### src/rtl/axi_arb_pkg.sv
// axi_arb_pkg: shared FSM state, burst and response encodings for the write-port arbiter
package axi_arb_pkg;

    typedef enum logic [1:0] {
        ST_IDLE,
        ST_ADDR,
        ST_DATA,
        ST_RESP
    } arb_state_e;

    localparam logic [1:0] BURST_FIXED = 2'b00;
    localparam logic [1:0] BURST_INCR  = 2'b01;
    localparam logic [1:0] BURST_WRAP  = 2'b10;

    localparam logic [1:0] RESP_OKAY   = 2'b00;
    localparam logic [1:0] RESP_SLVERR = 2'b10;
    localparam logic [1:0] RESP_DECERR = 2'b11;

endpackage

### src/rtl/axi_write_port_arbiter_rr.sv
// axi_rr_arbiter_2: combinational two-input round-robin pick, favouring the master not served last
module axi_rr_arbiter_2 (
    input  logic [1:0] req,
    input  logic       rr_last,
    output logic       gnt_idx,
    output logic       gnt_valid
);

    always_comb begin
        gnt_valid = |req;
        gnt_idx   = (&req) ? ~rr_last : req[1];
    end

endmodule

### src/rtl/axi_write_port_arbiter.sv
// axi_write_port_arbiter: shares one AXI4 write port between two masters, one whole transaction per grant
module axi_write_port_arbiter #(
    parameter  int AXI_ADDR_WIDTH = 32,
    parameter  int AXI_DATA_WIDTH = 32,
    parameter  int AXI_ID_WIDTH   = 8,
    localparam int AXI_STRB_WIDTH = AXI_DATA_WIDTH / 8
) (
    input  logic                          axi_clk,
    input  logic                          axi_resetn,
    input  logic [2*AXI_ADDR_WIDTH-1:0]   s_aw_addr,
    input  logic [3:0]                    s_aw_burst,
    input  logic [5:0]                    s_aw_size,
    input  logic [2*AXI_ID_WIDTH-1:0]     s_aw_id,
    input  logic [15:0]                   s_aw_len,
    input  logic [1:0]                    s_aw_valid,
    output logic [1:0]                    s_aw_ready,
    input  logic [2*AXI_DATA_WIDTH-1:0]   s_w_data,
    input  logic [2*AXI_STRB_WIDTH-1:0]   s_w_strb,
    input  logic [1:0]                    s_w_last,
    input  logic [1:0]                    s_w_valid,
    output logic [1:0]                    s_w_ready,
    output logic [1:0]                    s_b_resp,
    output logic [AXI_ID_WIDTH-1:0]       s_b_id,
    output logic [1:0]                    s_b_valid,
    input  logic [1:0]                    s_b_ready,
    output logic [AXI_ADDR_WIDTH-1:0]     m_aw_addr,
    output logic [1:0]                    m_aw_burst,
    output logic [2:0]                    m_aw_size,
    output logic [AXI_ID_WIDTH-1:0]       m_aw_id,
    output logic [7:0]                    m_aw_len,
    output logic                          m_aw_valid,
    input  logic                          m_aw_ready,
    output logic [AXI_DATA_WIDTH-1:0]     m_w_data,
    output logic [AXI_STRB_WIDTH-1:0]     m_w_strb,
    output logic                          m_w_last,
    output logic                          m_w_valid,
    input  logic                          m_w_ready,
    input  logic [1:0]                    m_b_resp,
    input  logic [AXI_ID_WIDTH-1:0]       m_b_id,
    input  logic                          m_b_valid,
    output logic                          m_b_ready,
    output logic                          grant_idx,
    output logic                          busy,
    output logic                          wlast_err
);
    import axi_arb_pkg::*;

    arb_state_e state_q, state_d;
    logic       rr_last_q, rr_last_d;
    logic       grant_q, grant_d;
    logic [7:0] beat_cnt_q, beat_cnt_d;
    logic [7:0] len_q, len_d;
    logic       wlast_err_q, wlast_err_d;
    logic       gnt_idx, gnt_valid;

    logic [AXI_ADDR_WIDTH-1:0] aw_addr_g;
    logic [1:0]                aw_burst_g;
    logic [2:0]                aw_size_g;
    logic [AXI_ID_WIDTH-1:0]   aw_id_g;
    logic [7:0]                aw_len_g;
    logic [AXI_DATA_WIDTH-1:0] w_data_g;
    logic [AXI_STRB_WIDTH-1:0] w_strb_g;
    logic                      aw_valid_g, w_valid_g, w_last_g, b_ready_g;

    axi_rr_arbiter_2 u_rr (
        .req       (s_aw_valid),
        .rr_last   (rr_last_q),
        .gnt_idx   (gnt_idx),
        .gnt_valid (gnt_valid)
    );

    // Granted master's channel payloads
    assign aw_addr_g  = grant_q ? s_aw_addr[2*AXI_ADDR_WIDTH-1:AXI_ADDR_WIDTH] : s_aw_addr[AXI_ADDR_WIDTH-1:0];
    assign aw_burst_g = grant_q ? s_aw_burst[3:2] : s_aw_burst[1:0];
    assign aw_size_g  = grant_q ? s_aw_size[5:3] : s_aw_size[2:0];
    assign aw_id_g    = grant_q ? s_aw_id[2*AXI_ID_WIDTH-1:AXI_ID_WIDTH] : s_aw_id[AXI_ID_WIDTH-1:0];
    assign aw_len_g   = grant_q ? s_aw_len[15:8] : s_aw_len[7:0];
    assign w_data_g   = grant_q ? s_w_data[2*AXI_DATA_WIDTH-1:AXI_DATA_WIDTH] : s_w_data[AXI_DATA_WIDTH-1:0];
    assign w_strb_g   = grant_q ? s_w_strb[2*AXI_STRB_WIDTH-1:AXI_STRB_WIDTH] : s_w_strb[AXI_STRB_WIDTH-1:0];
    assign aw_valid_g = s_aw_valid[grant_q];
    assign w_valid_g  = s_w_valid[grant_q];
    assign w_last_g   = s_w_last[grant_q];
    assign b_ready_g  = s_b_ready[grant_q];

    assign grant_idx = grant_q;
    assign busy      = state_q != ST_IDLE;
    assign wlast_err = wlast_err_q;

    always_comb begin
        state_d     = state_q;
        rr_last_d   = rr_last_q;
        grant_d     = grant_q;
        beat_cnt_d  = beat_cnt_q;
        len_d       = len_q;
        wlast_err_d = wlast_err_q;
        s_aw_ready  = '0;
        s_w_ready   = '0;
        s_b_valid   = '0;
        s_b_resp    = '0;
        s_b_id      = '0;
        m_aw_addr   = '0;
        m_aw_burst  = '0;
        m_aw_size   = '0;
        m_aw_id     = '0;
        m_aw_len    = '0;
        m_aw_valid  = 1'b0;
        m_w_data    = '0;
        m_w_strb    = '0;
        m_w_last    = 1'b0;
        m_w_valid   = 1'b0;
        m_b_ready   = 1'b0;
        case (state_q)
            ST_IDLE: begin
                if (gnt_valid) begin
                    grant_d = gnt_idx;
                    state_d = ST_ADDR;
                end
            end
            ST_ADDR: begin
                m_aw_addr           = aw_addr_g;
                m_aw_burst          = aw_burst_g;
                m_aw_size           = aw_size_g;
                m_aw_id             = aw_id_g;
                m_aw_len            = aw_len_g;
                m_aw_valid          = aw_valid_g;
                s_aw_ready[grant_q] = m_aw_ready;
                if (aw_valid_g && m_aw_ready) begin
                    len_d      = aw_len_g;
                    beat_cnt_d = '0;
                    state_d    = ST_DATA;
                end
            end
            ST_DATA: begin
                m_w_data           = w_data_g;
                m_w_strb           = w_strb_g;
                m_w_last           = w_last_g;
                m_w_valid          = w_valid_g;
                s_w_ready[grant_q] = m_w_ready;
                if (w_valid_g && m_w_ready) begin
                    beat_cnt_d = (beat_cnt_q == 8'hFF) ? beat_cnt_q : beat_cnt_q + 8'd1;
                    // Early last and missing last both flag; the beat is forwarded regardless
                    if (w_last_g ? (beat_cnt_q != len_q) : (beat_cnt_q == len_q))
                        wlast_err_d = 1'b1;
                    state_d = w_last_g ? ST_RESP : ST_DATA;
                end
            end
            ST_RESP: begin
                m_b_ready          = b_ready_g;
                s_b_valid[grant_q] = m_b_valid;
                s_b_resp           = m_b_resp;
                s_b_id             = m_b_id;
                if (m_b_valid && b_ready_g) begin
                    rr_last_d = grant_q;
                    state_d   = ST_IDLE;
                end
            end
            default: state_d = ST_IDLE;
        endcase
    end

    always_ff @(posedge axi_clk or negedge axi_resetn) begin
        if (!axi_resetn) begin
            state_q     <= ST_IDLE;
            rr_last_q   <= 1'b1;
            grant_q     <= 1'b0;
            beat_cnt_q  <= '0;
            len_q       <= '0;
            wlast_err_q <= 1'b0;
        end else begin
            state_q     <= state_d;
            rr_last_q   <= rr_last_d;
            grant_q     <= grant_d;
            beat_cnt_q  <= beat_cnt_d;
            len_q       <= len_d;
            wlast_err_q <= wlast_err_d;
        end
    end

endmodule
### config.mk
export PLATFORM = ihp-sg13g2
export DESIGN_NAME = axi_write_port_arbiter
export DESIGN_NICKNAME = d
export VERILOG_FILES = /design/src/rtl/axi_arb_pkg.sv /design/src/rtl/axi_write_port_arbiter_rr.sv /design/src/rtl/axi_write_port_arbiter.sv
export SDC_FILE = /design/constraint.sdc
export NUM_CORES = 1
export LEC_CHECK = 0
export ABC_CLOCK_PERIOD_IN_PS = 2600
export CORE_UTILIZATION = 30
export CTS_CLUSTER_DIAMETER = 60
export DETAILED_ROUTE_END_ITERATION = 8
export DONT_BUFFER_PORTS = 1
export SLEW_MARGIN = 20
export SYNTH_ARGS = -nofsm -noshare
export SYNTH_HDL_FRONTEND = slang
export SYNTH_SLANG_ARGS = --single-unit
export TNS_END_PERCENT = 100
### constraint.sdc
create_clock -name axi_clk -period 2.6 [get_ports axi_clk]
set_input_delay 0.13 -clock axi_clk [delete_from_list [all_inputs] [get_ports axi_clk]]
set_output_delay 0.13 -clock axi_clk [all_outputs]
set_load 0.01 [all_outputs]
==> metrics, run 1 <==
RD Place Congestion 0.684; post-synth cell types 28; CTS Buffer Depth 2; crit-path max FO 8; syn_nets 656; cell internal pwr 0.00119 W; hold buffer count at cts 0; Die Ht 164 um; postcts setup bufs 0; Psw 0.00106 W; Clk Latency, worst-skew pair 0.19 ns; Core Rows 33; cts bufs inserted 5; first-pass GRT wire length 23300 um; CP bufs+invs 6; most crowded layer after global routing Metal2; delay-heaviest family, CP buffers and inverters; Area Overhead vs Synth 0.218%; share of cells above drive strength 1 1.70%; Cells after Synth 455; Critical Path AT 1.62 ns; Slew @ Worst Pin 0.279 ns; overall routed net length 17100 um; Pwr Total 0.00225 W; crit path max-delay cell type dfrbpq_1; placed cell area 4900 sq um; PD cells 450 nW/um^2; hold slack 0.0344 ns; fin util 31.2%; setup TNS 0 ns; DRT Pass-1 Iters 4; Primary FF master, synth dfrbpq_1; CTS tree done; WL/cell 36.3 um; initial core utilization 31.2%; worst path required time 2.47 ns; top-area cell type share of the netlist area 20.7%; Hold Vio Cnt, Final 0; CTS resizes 0; Switching Share 47.0%; Remaining DRCs 0; Period Utilization, post-route 67.5%; slowest stage delay, CP 0.29 ns; Synth top cells by count a21oi_1, nand2_1, nand2b_1; cell with the most instances after synthesis a21oi_1; Slew HR 88.9%; vias 3084; number of global-route vias before repair 2933; Fin Clk Skew 0.00760 ns; DR vias/cell 6.55; grt Metal3 use 13.1%; Metal2 GRT Util 18.6%; yosys warns 1; CTS Root Cell buf_4; Final ANT Viol Nets 0; post-synthesis register bit count 21; multi-input logic area 3450 sq um; Peak Freq 570 MHz; dominant cells by area after synthesis dfrbpq_1, a21oi_1, nand2b_1; Post-layout nets 671; CP Cell Sequence buf_2 > buf_1 > buf_1 > buf_1 > buf_1 > buf_1 > nand2b_1 > a21oi_1; Total Routing Usage GR 7.81%; Mean Syn Cell Area 10.9 sq um; tap cells 0; n_diodes 0; initial antenna violation count 0; Seq/Total Area, Yosys 20.7%; total gr overflow 0; Layout fillers 1108; I/O Buffers 0; startpoint type of the worst setup path flip-flop; Final HPWL DP 15200 um; Metal4 Use GR 0%; Die Span X 164 um; pin count of the biggest net entering global routing 22; critical path class reg -> out; Critical Path End Type output pin; number of max-cap violations 0; sequential power share 27.3%; Final min period 1.75 ns; clock-pin slew on the worst setup and hold paths 0.05 ns; most used cell, CP buf_1; leak pwr 700 nW; Clock power frac 6.7%; total core area 16000 sq um; die area 26800 sq um; status finished clean; DRT iter0 DRCs 208; Layout Cell Area excl Fill 4990 sq um; RSZ-0062 raised after global routing no; Max Slew Vio Count 0; CTS Sinks 21; Mapped Area 4980 sq um; total area of sequential cells 1030 sq um; Gate power share 66.0%; I/O pins 313; H-Tree Depth 2; max-fanout violation count 0; leading area contributor after synthesis dfrbpq_1; Max IR drop VDD 0.00351 V; final setup fails 0; Hold Path Class in -> async
worst reg2reg max path, stage by stage, from the launching register on:
cell and delay (ns):
dfrbpq_1 0.25, nor2b_1 0.18, nand3_1 0.26, a21o_1 0.26, or2_1 0.20, o21ai_1 0.11
final cells by class:
type	instances	share of cell area (%)
clock buffers	5	1.45
clock inverters	3	0.327
inverters	10	1.09
flip-flops and latches	21	20.6
repair buffers	50	7.31
multi-input cells	382	69.2
routing by layer:
layer / share of wire, % / up-vias / routed length (um)
Metal5: 0.076 / - / 13
Metal4: 3.2 / 2 / 553
Metal3: 48 / 98 / 8230
Metal2: 49 / 1459 / 8300
Metal1: - / 1525 / -
final timing paths:
path	from	slack (ns)	cells after the start	to
setup / recovery	grant_idx$_DFFE_PN0P_	0.85	8	m_aw_addr[21]
hold / removal	axi_resetn	0.03	0	beat_cnt_q[4]$_DFFE_PN0P_
setup reg to reg	state_q[0]$_DFFE_PN0P_	1.20	5	beat_cnt_q[1]$_DFFE_PN0P_
hold reg to reg	len_q[0]$_DFFE_PN0P_	0.32	1	len_q[0]$_DFFE_PN0P_
max in group asynchronous	axi_resetn	2.54	0	beat_cnt_q[1]$_DFFE_PN0P_
min in group axi_clk	s_aw_valid[1]	0.07	2	grant_idx$_DFFE_PN0P_
stage by stage:
step                setup WS [ns]  cells
finish                      0.845    471
global route                0.655    471
CTS                         0.825    471
detailed placement           1.04    463
global placement             1.13    463
floorplan                    1.41    455
power by group through the flow:
stage / sequential [W] / combinational, W / clock (W)
floorplan: 0.000594 / 0.00123 / 0
global placement: 0.000616 / 0.00143 / 0
detailed placement: 0.000620 / 0.00148 / 0
CTS: 0.000615 / 0.00149 / 0.000153
global route: 0.000622 / 0.00164 / 0.000167
finish: 0.000614 / 0.00148 / 0.000150
cells in the final DEF (no fill, tap or decap):
cell	instances
a21o_1	10
or2_1	4
mux4_1	1
inv_1	13
and3_1	2
dfrbpq_1	21
and2_1	19
nor3_1	10
a22oi_1	2
xor2_1	8
nor4_1	2
xnor2_1	1
a21oi_1	91
nand4_1	1
nand3_1	5
nand2b_1	86
buf_2	1
mux2_1	3
buf_4	5
nor2b_2	1
nand3b_1	1
buf_1	49
nor2_1	16
nor4_2	1
o21ai_1	19
nand2_1	88
nor2b_1	11
registers in the layout, summed over array words and instances, names as in the netlist:
register    cells
len_q           8
beat_cnt_q      8
rr_last_q       1
state_q         2
wlast_err       1
grant_idx       1
cells by family (layout without fill, tap and decap cells):
| group | after synthesis | count (layout) | synth area share (%) |
|---|---|---|---|
| buf+inv | 52 | 68 | 9.98 |
| compound gates | 122 | 122 | 23.0 |
| xor+xnor | 9 | 9 | 2.62 |
| flops | 21 | 21 | 20.7 |
| mux | 4 | 4 | 1.86 |
| simple gates | 247 | 247 | 41.9 |
(Power assumes the default switching activity.)
==> inputs of run 2 (changes only) <==
--- a/config.mk
+++ b/config.mk
@@ -5,7 +5,7 @@
 export SDC_FILE = /design/constraint.sdc
 export NUM_CORES = 1
 export LEC_CHECK = 0
-export ABC_CLOCK_PERIOD_IN_PS = 2600
+export ABC_CLOCK_PERIOD_IN_PS = 1600
 export CORE_UTILIZATION = 30
 export CTS_CLUSTER_DIAMETER = 60
 export DETAILED_ROUTE_END_ITERATION = 8
==> constraint.sdc (replaced) <==
create_clock -name axi_clk -period 1.6 [get_ports axi_clk]
set_input_delay 0.08 -clock axi_clk [delete_from_list [all_inputs] [get_ports axi_clk]]
set_output_delay 0.08 -clock axi_clk [all_outputs]
set_load 0.01 [all_outputs]
==> run 2 against run 1 <==
Compared with the run above:
- sequential cell count unchanged
- worst setup slack worse by 0.66 ns
- combinational power rose by 64%
- final cell count grew 2.5%
- via count is 0.97% lower
- register-to-register slack got worse by 0.93 ns
- critical endpoint is now m_w_data[31]
- highest routed layer is now Metal4
- largest cell class unchanged
- final area rose by 2.4%
- global-route usage shrank 0.13 points
- sequential share of layout area decreased by 0.49 points
- count of clock-buffer cells in the layout is the same
- power grew 63%
- critical path depth fell by 2
==> metrics, run 2 (synthesis results as in run 1) <==
commonest cells after routing, fill and taps aside a21oi_1, nand2_1, nand2b_1, buf_1, dfrbpq_1; Max IR drop VDD 0.00917 V (+160%); Final HPWL DP 14700 um (-3.6%); non-filler instance count after layout 483 (+2.5%); Die Span X 164 um (unchanged); DR vias/cell 6.32 (-3.4%); Worst R2R Start state_q[1]$_DFFE_PN0P_; reg2reg path depth 5 (unchanged); Switching Share 46.2% (-0.79 points); RSZ-0062 raised after global routing no; Reg2Reg Capture Point beat_cnt_q[3]$_DFFE_PN0P_; Layout Cell Area excl Fill 5110 sq um (+2.4%); Period Utilization, post-route 88.6%; Gate power share 66.2% (+0.2 points); total gr overflow 0 (unchanged); cts bufs inserted 5 (unchanged); n_diodes 0 (unchanged); Max Slew Vio Count 0 (unchanged); DRT Pass-1 Iters 6 (+2); I/O pins 313 (unchanged); Total Routing Usage GR 7.68% (-0.13 points); Hold Path End rr_last_q$_DFFE_PN1P_; overall routed net length 16500 um (-3.2%); Core Rows 33 (unchanged); Area Overhead vs Synth 2.66%; Remaining DRCs 0 (unchanged); placed cell area 4950 sq um (+0.93%); Critical Path End Type output pin; first-pass GRT wire length 22900 um (-1.8%); Critical Path AT 1.34 ns (-0.28 ns); CTS tree done; CTS Buffer Depth 2 (unchanged); initial core utilization 31.2% (unchanged); Hold Path Class in -> reg; share of cells above drive strength 1 1.86% (+0.16 points); DRT iter0 DRCs 157 (-25%); total core area 16000 sq um (unchanged); RD Place Congestion 0.681 (-0.47%); CTS Sinks 21 (unchanged); startpoint type of the worst setup path flip-flop; setup TNS 0 ns (unchanged); fin util 32.0% (+0.76 points); pin count of the biggest net entering global routing 13 (-41%); sequential power share 27.1% (-0.2 points); H-Tree Depth 2 (unchanged); status finished clean; Hold Vio Cnt, Final 0 (unchanged); die area 26800 sq um (unchanged); CTS Root Cell buf_4; number of max-cap violations 0 (unchanged); r2r setup slk 0.27 ns (-0.93 ns); Final ANT Viol Nets 0 (unchanged); Clock power frac 6.6% (about the same); placed insts 469 (+1.3%); Largest regs beat_cnt_q x8, len_q x8, state_q x2; clock-pin slew on the worst setup and hold paths 0.05 ns (about the same); I/O Buffers 0 (unchanged); Pwr Total 0.00366 W (+63%); Hold Path Depth 2; initial antenna violation count 0 (unchanged); crit-path max FO 8 (unchanged); Die Ht 164 um (unchanged); Psw 0.00169 W (+60%); Slew @ Worst Pin 0.288 ns (+0.00892 ns); worst path required time 1.52 ns (-0.95 ns); Peak Freq 706 MHz; vias 3054 (-0.97%); cell internal pwr 0.00197 W (+65%); PD cells 716 nW/um^2 (+59%); HP Start s_b_ready[0]; WL/cell 34.3 um (-5.6%); Slew HR 88.5% (-0.36 points); tap cells 0 (unchanged); postcts setup bufs 0 (unchanged); final setup fails 0 (unchanged); Post-layout nets 683 (+1.8%); Clk Latency, worst-skew pair 0.19 ns (about the same); critical path class reg -> out; Final min period 1.42 ns; Fin Clk Skew 0.00611 ns (-0.00149 ns); most common cell after layout, fill and taps aside a21oi_1; number of global-route vias before repair 2890 (-1.5%); max-fanout violation count 0 (unchanged); leak pwr 697 nW (-0.39%)
## run 2: cell types whose count changed in the layout (fill, tap and decap cells not counted), sizes merged
cell         before  now
dlygate4sd3       0    3
buf              55   64
## run 2: worst max path at each step
stage | start | end | slack (ns)
after global routing | grant_idx$_DFFE_PN0P_ | m_w_data[9] | 0.02
after CTS | grant_idx$_DFFE_PN0P_ | m_w_data[22] | 0.11
final | grant_idx$_DFFE_PN0P_ | m_w_data[31] | 0.18
after floorplan | grant_idx$_DFFE_PN0P_ | beat_cnt_q[2]$_DFFE_PN0P_ | 0.41
after detailed placement | state_q[1]$_DFFE_PN0P_ | beat_cnt_q[3]$_DFFE_PN0P_ | 0.32
after global placement | grant_idx$_DFFE_PN0P_ | state_q[0]$_DFFE_PN0P_ | 0.38
## run 2: area by class of cell
cell class	count	area [sq um]
Sequential cell	21	1030
Inverter	10	54.4
Clock inverter	3	16.3
Clock buffer	5	72.6
Fill cell	1093	10900
Timing Repair Buffer	62	486
Multi-Input combinational cell	382	3450
## run 2: power groups by stage
stage | registers [W] | logic (W) | clock network [W]
after floorplan | 0.000965 | 0.00200 | 0
after global placement | 0.000996 | 0.00236 | 0
after detailed placement | 0.00100 | 0.00241 | 0
after CTS | 0.000994 | 0.00242 | 0.000249
after global routing | 0.00101 | 0.00269 | 0.000271
final | 0.000992 | 0.00242 | 0.000243
## run 2: worst max-delay path, cell delays in order, from the launching register on
cell and delay [ns]:
dfrbpq_1 0.27, buf_4 0.18, buf_1 0.13, buf_1 0.14, buf_1 0.16, nand2_1 0.12
a21oi_1 0.15
## run 2: timing repair
action / 4_1_cts / 5_1_grt
resized for setup: 0 / 1
setup endpoints to repair: 0 / 6
hold buffers: 3 / 0
endpoints found under the hold margin: 13 / 0
## run 2: routing by layer
metal / GRT usage, % / vias up / wire, um
Metal3: 13.5 / 98 / 8220
Metal5: 0 / - / 0
Metal1: - / 1553 / -
Metal4: 0 / 0 / 477
Metal2: 17.6 / 1403 / 7850
## run 2: metrics by stage
step / setup WS (ns) / hold WS [ns]
floorplan: 0.410 / 0.177
global placement: 0.379 / 0.195
detailed placement: 0.318 / 0.192
CTS: 0.113 / 0.0412
global route: 0.0165 / 0.0425
finish: 0.183 / 0.0578
==> inputs of run 3 (changes only) <==
--- a/config.mk
+++ b/config.mk
@@ -6,7 +6,9 @@
 export NUM_CORES = 1
 export LEC_CHECK = 0
 export ABC_CLOCK_PERIOD_IN_PS = 1600
+export CORE_ASPECT_RATIO = 0.7
 export CORE_UTILIZATION = 30
+export CTS_BUF_LIST = sg13g2_buf_16
 export CTS_CLUSTER_DIAMETER = 60
 export DETAILED_ROUTE_END_ITERATION = 8
 export DONT_BUFFER_PORTS = 1
==> run 3 against run 2 <==
Compared with the run above:
- register-to-register slack gained 0.06 ns
- global-route usage is 0.48 points higher
- routed wire length is 4.5% higher
- hold slack got worse by 0.016 ns
- utilization is 0.12 points higher
- sequential share of layout area fell by 0.41 points
- count of clock-buffer cells in the layout stayed put
- fmax decreased by 2.3%
- clock power increased to 2.6 times the previous value
- via count increased by 4.4%
- sequential cell count unchanged
==> metrics, run 3 (synthesis results as in run 1) <==
hold buffer count at cts 0 (-3); overall routed net length 17300 um (+4.5%); H-Tree Depth 2 (unchanged); Slew HR 90.1% (+1.6 points); n_diodes 0 (unchanged); clock-pin slew on the worst setup and hold paths 0.02 ns (-0.03 ns); Layout Cell Area excl Fill 5220 sq um (+2.1%); non-filler instance count after layout 474 (-1.9%); Fin Clk Skew 0.00113 ns (-0.00498 ns); initial antenna violation count 0 (unchanged); Max IR drop VDD 0.0304 V (+230%); Final min period 1.45 ns (+0.0337 ns); DR vias/cell 6.72 (+6.3%); tap cells 0 (unchanged); RD Place Congestion 0.691 (+1.6%); Hold Path Class in -> async; Total Routing Usage GR 8.15% (+0.48 points); Die Span X 189 um (+15%); max-fanout violation count 0 (unchanged); first-pass GRT wire length 24700 um (+8.0%); Period Utilization, post-route 90.7% (+2.1 points); die area 27000 sq um (+0.54%); Clk Latency, worst-skew pair 0.14 ns (-0.05 ns); placed cell area 4970 sq um (+0.51%); RSZ-0062 raised after global routing no; total core area 16300 sq um (+1.7%); Die Ht 143 um (-13%); postcts setup bufs 0 (unchanged); Critical Path AT 1.37 ns (+0.03 ns); Largest regs beat_cnt_q x8, len_q x8, state_q x2; total gr overflow 0 (unchanged); Final HPWL DP 15200 um (+3.7%); commonest cells after routing, fill and taps aside a21oi_1, nand2_1, nand2b_1, buf_1, dfrbpq_1; PD cells 791 nW/um^2 (+10%); Final ANT Viol Nets 0 (unchanged); crit-path max FO 8 (unchanged); Slew @ Worst Pin 0.248 ns (-0.0401 ns); initial core utilization 30.6% (-0.52 points); placed insts 466 (-0.64%); DRT Pass-1 Iters 4 (-2); most common cell after layout, fill and taps aside a21oi_1; Max Slew Vio Count 0 (unchanged); CTS Root Cell buf_16; Area Overhead vs Synth 4.77%; I/O Buffers 0 (unchanged); Post-layout nets 674 (-1.3%); WL/cell 36.5 um (+6.5%); critical path class reg -> out; status finished clean; cts bufs inserted 5 (unchanged); startpoint type of the worst setup path flip-flop; Peak Freq 689 MHz (-2.3%); Critical Path End Type output pin; Pwr Total 0.00413 W (+13%); Layout fillers 1111 (+1.6%); setup TNS 0 ns (unchanged); Hold Vio Cnt, Final 0 (unchanged); leak pwr 710 nW (+1.9%); CTS resizes 0 (unchanged); pin count of the biggest net entering global routing 22 (+9); CTS tree done; Core Rows 28 (-15%); Remaining DRCs 0 (unchanged); number of max-cap violations 0 (unchanged); number of global-route vias before repair 3035 (+5.0%); final setup fails 0 (unchanged); CTS Buffer Depth 2 (unchanged); vias 3187 (+4.4%); DRT iter0 DRCs 221 (+41%); worst path required time 1.52 ns (about the same); share of cells above drive strength 1 2.95% (+1.1 points); I/O pins 313 (unchanged); hold slack 0.0422 ns (-0.0156 ns); CTS Sinks 21 (unchanged)
==> run 3: cell count changes in the layout (fill, tap and decap cells not counted), sizes merged <==
cell	delta
buf	-6
dlygate4sd3	-3
==> run 3: final timing paths <==
check	start	endpoint	slack [ns]	cells after the start
max reg2reg	state_q[1]$_DFFE_PN0P_	beat_cnt_q[4]$_DFFE_PN0P_	0.33	5
min reg2reg	rr_last_q$_DFFE_PN1P_	rr_last_q$_DFFE_PN1P_	0.31	2
max	state_q[1]$_DFFE_PN0P_	m_aw_addr[1]	0.15	8
max in group asynchronous	axi_resetn	grant_idx$_DFFE_PN0P_	1.54	0
min	axi_resetn	len_q[6]$_DFFE_PN0P_	0.04	0
min in group axi_clk	s_aw_valid[1]	grant_idx$_DFFE_PN0P_	0.07	2
==> run 3: final cells by class <==
| type | instances | area, sq um | area share (%) |
|---|---|---|---|
| clock inverter | 3 | 16.3 | 0.313 |
| inverter | 10 | 54.4 | 1.04 |
| multi-input combinational | 382 | 3450 | 66.2 |
| timing repair buffer | 53 | 437 | 8.38 |
| sequential | 21 | 1030 | 19.7 |
| clock buffer | 5 | 227 | 4.35 |
==> run 3: power breakdown <==
group	switching [W]	internal (W)
combinational	0.00150	0.000984
sequential	0.0000887	0.000908
clock	0.000181	0.000460
==> run 3: per-layer routing <==
layer | global-route usage, % | wire length (um) | up-vias
Metal5 | 0 | 0 | -
Metal4 | 0 | 542 | 0
Metal3 | 13.8 | 8610 | 125
Metal2 | 19.5 | 8140 | 1530
Metal1 | - | - | 1532
==> run 3: per-stage QoR <==
step / util (%) / setup slack (ns)
3_5_place_dp: 30.6 / 0.250
4_1_cts: 32.1 / 0.0936
3_3_place_gp: 30.6 / 0.319
6_report: 32.1 / 0.150
2_1_floorplan: - / 0.410
5_1_grt: 32.1 / 0.0357
==> run 3: critical path, cell delays in order (launching register included) <==
cell and delay (ns):
dfrbpq_1 0.26, nand2b_1 0.15, buf_4 0.14, buf_8 0.09, buf_8 0.08, buf_4 0.10, buf_1 0.16, buf_2 0.16
a21oi_1 0.09
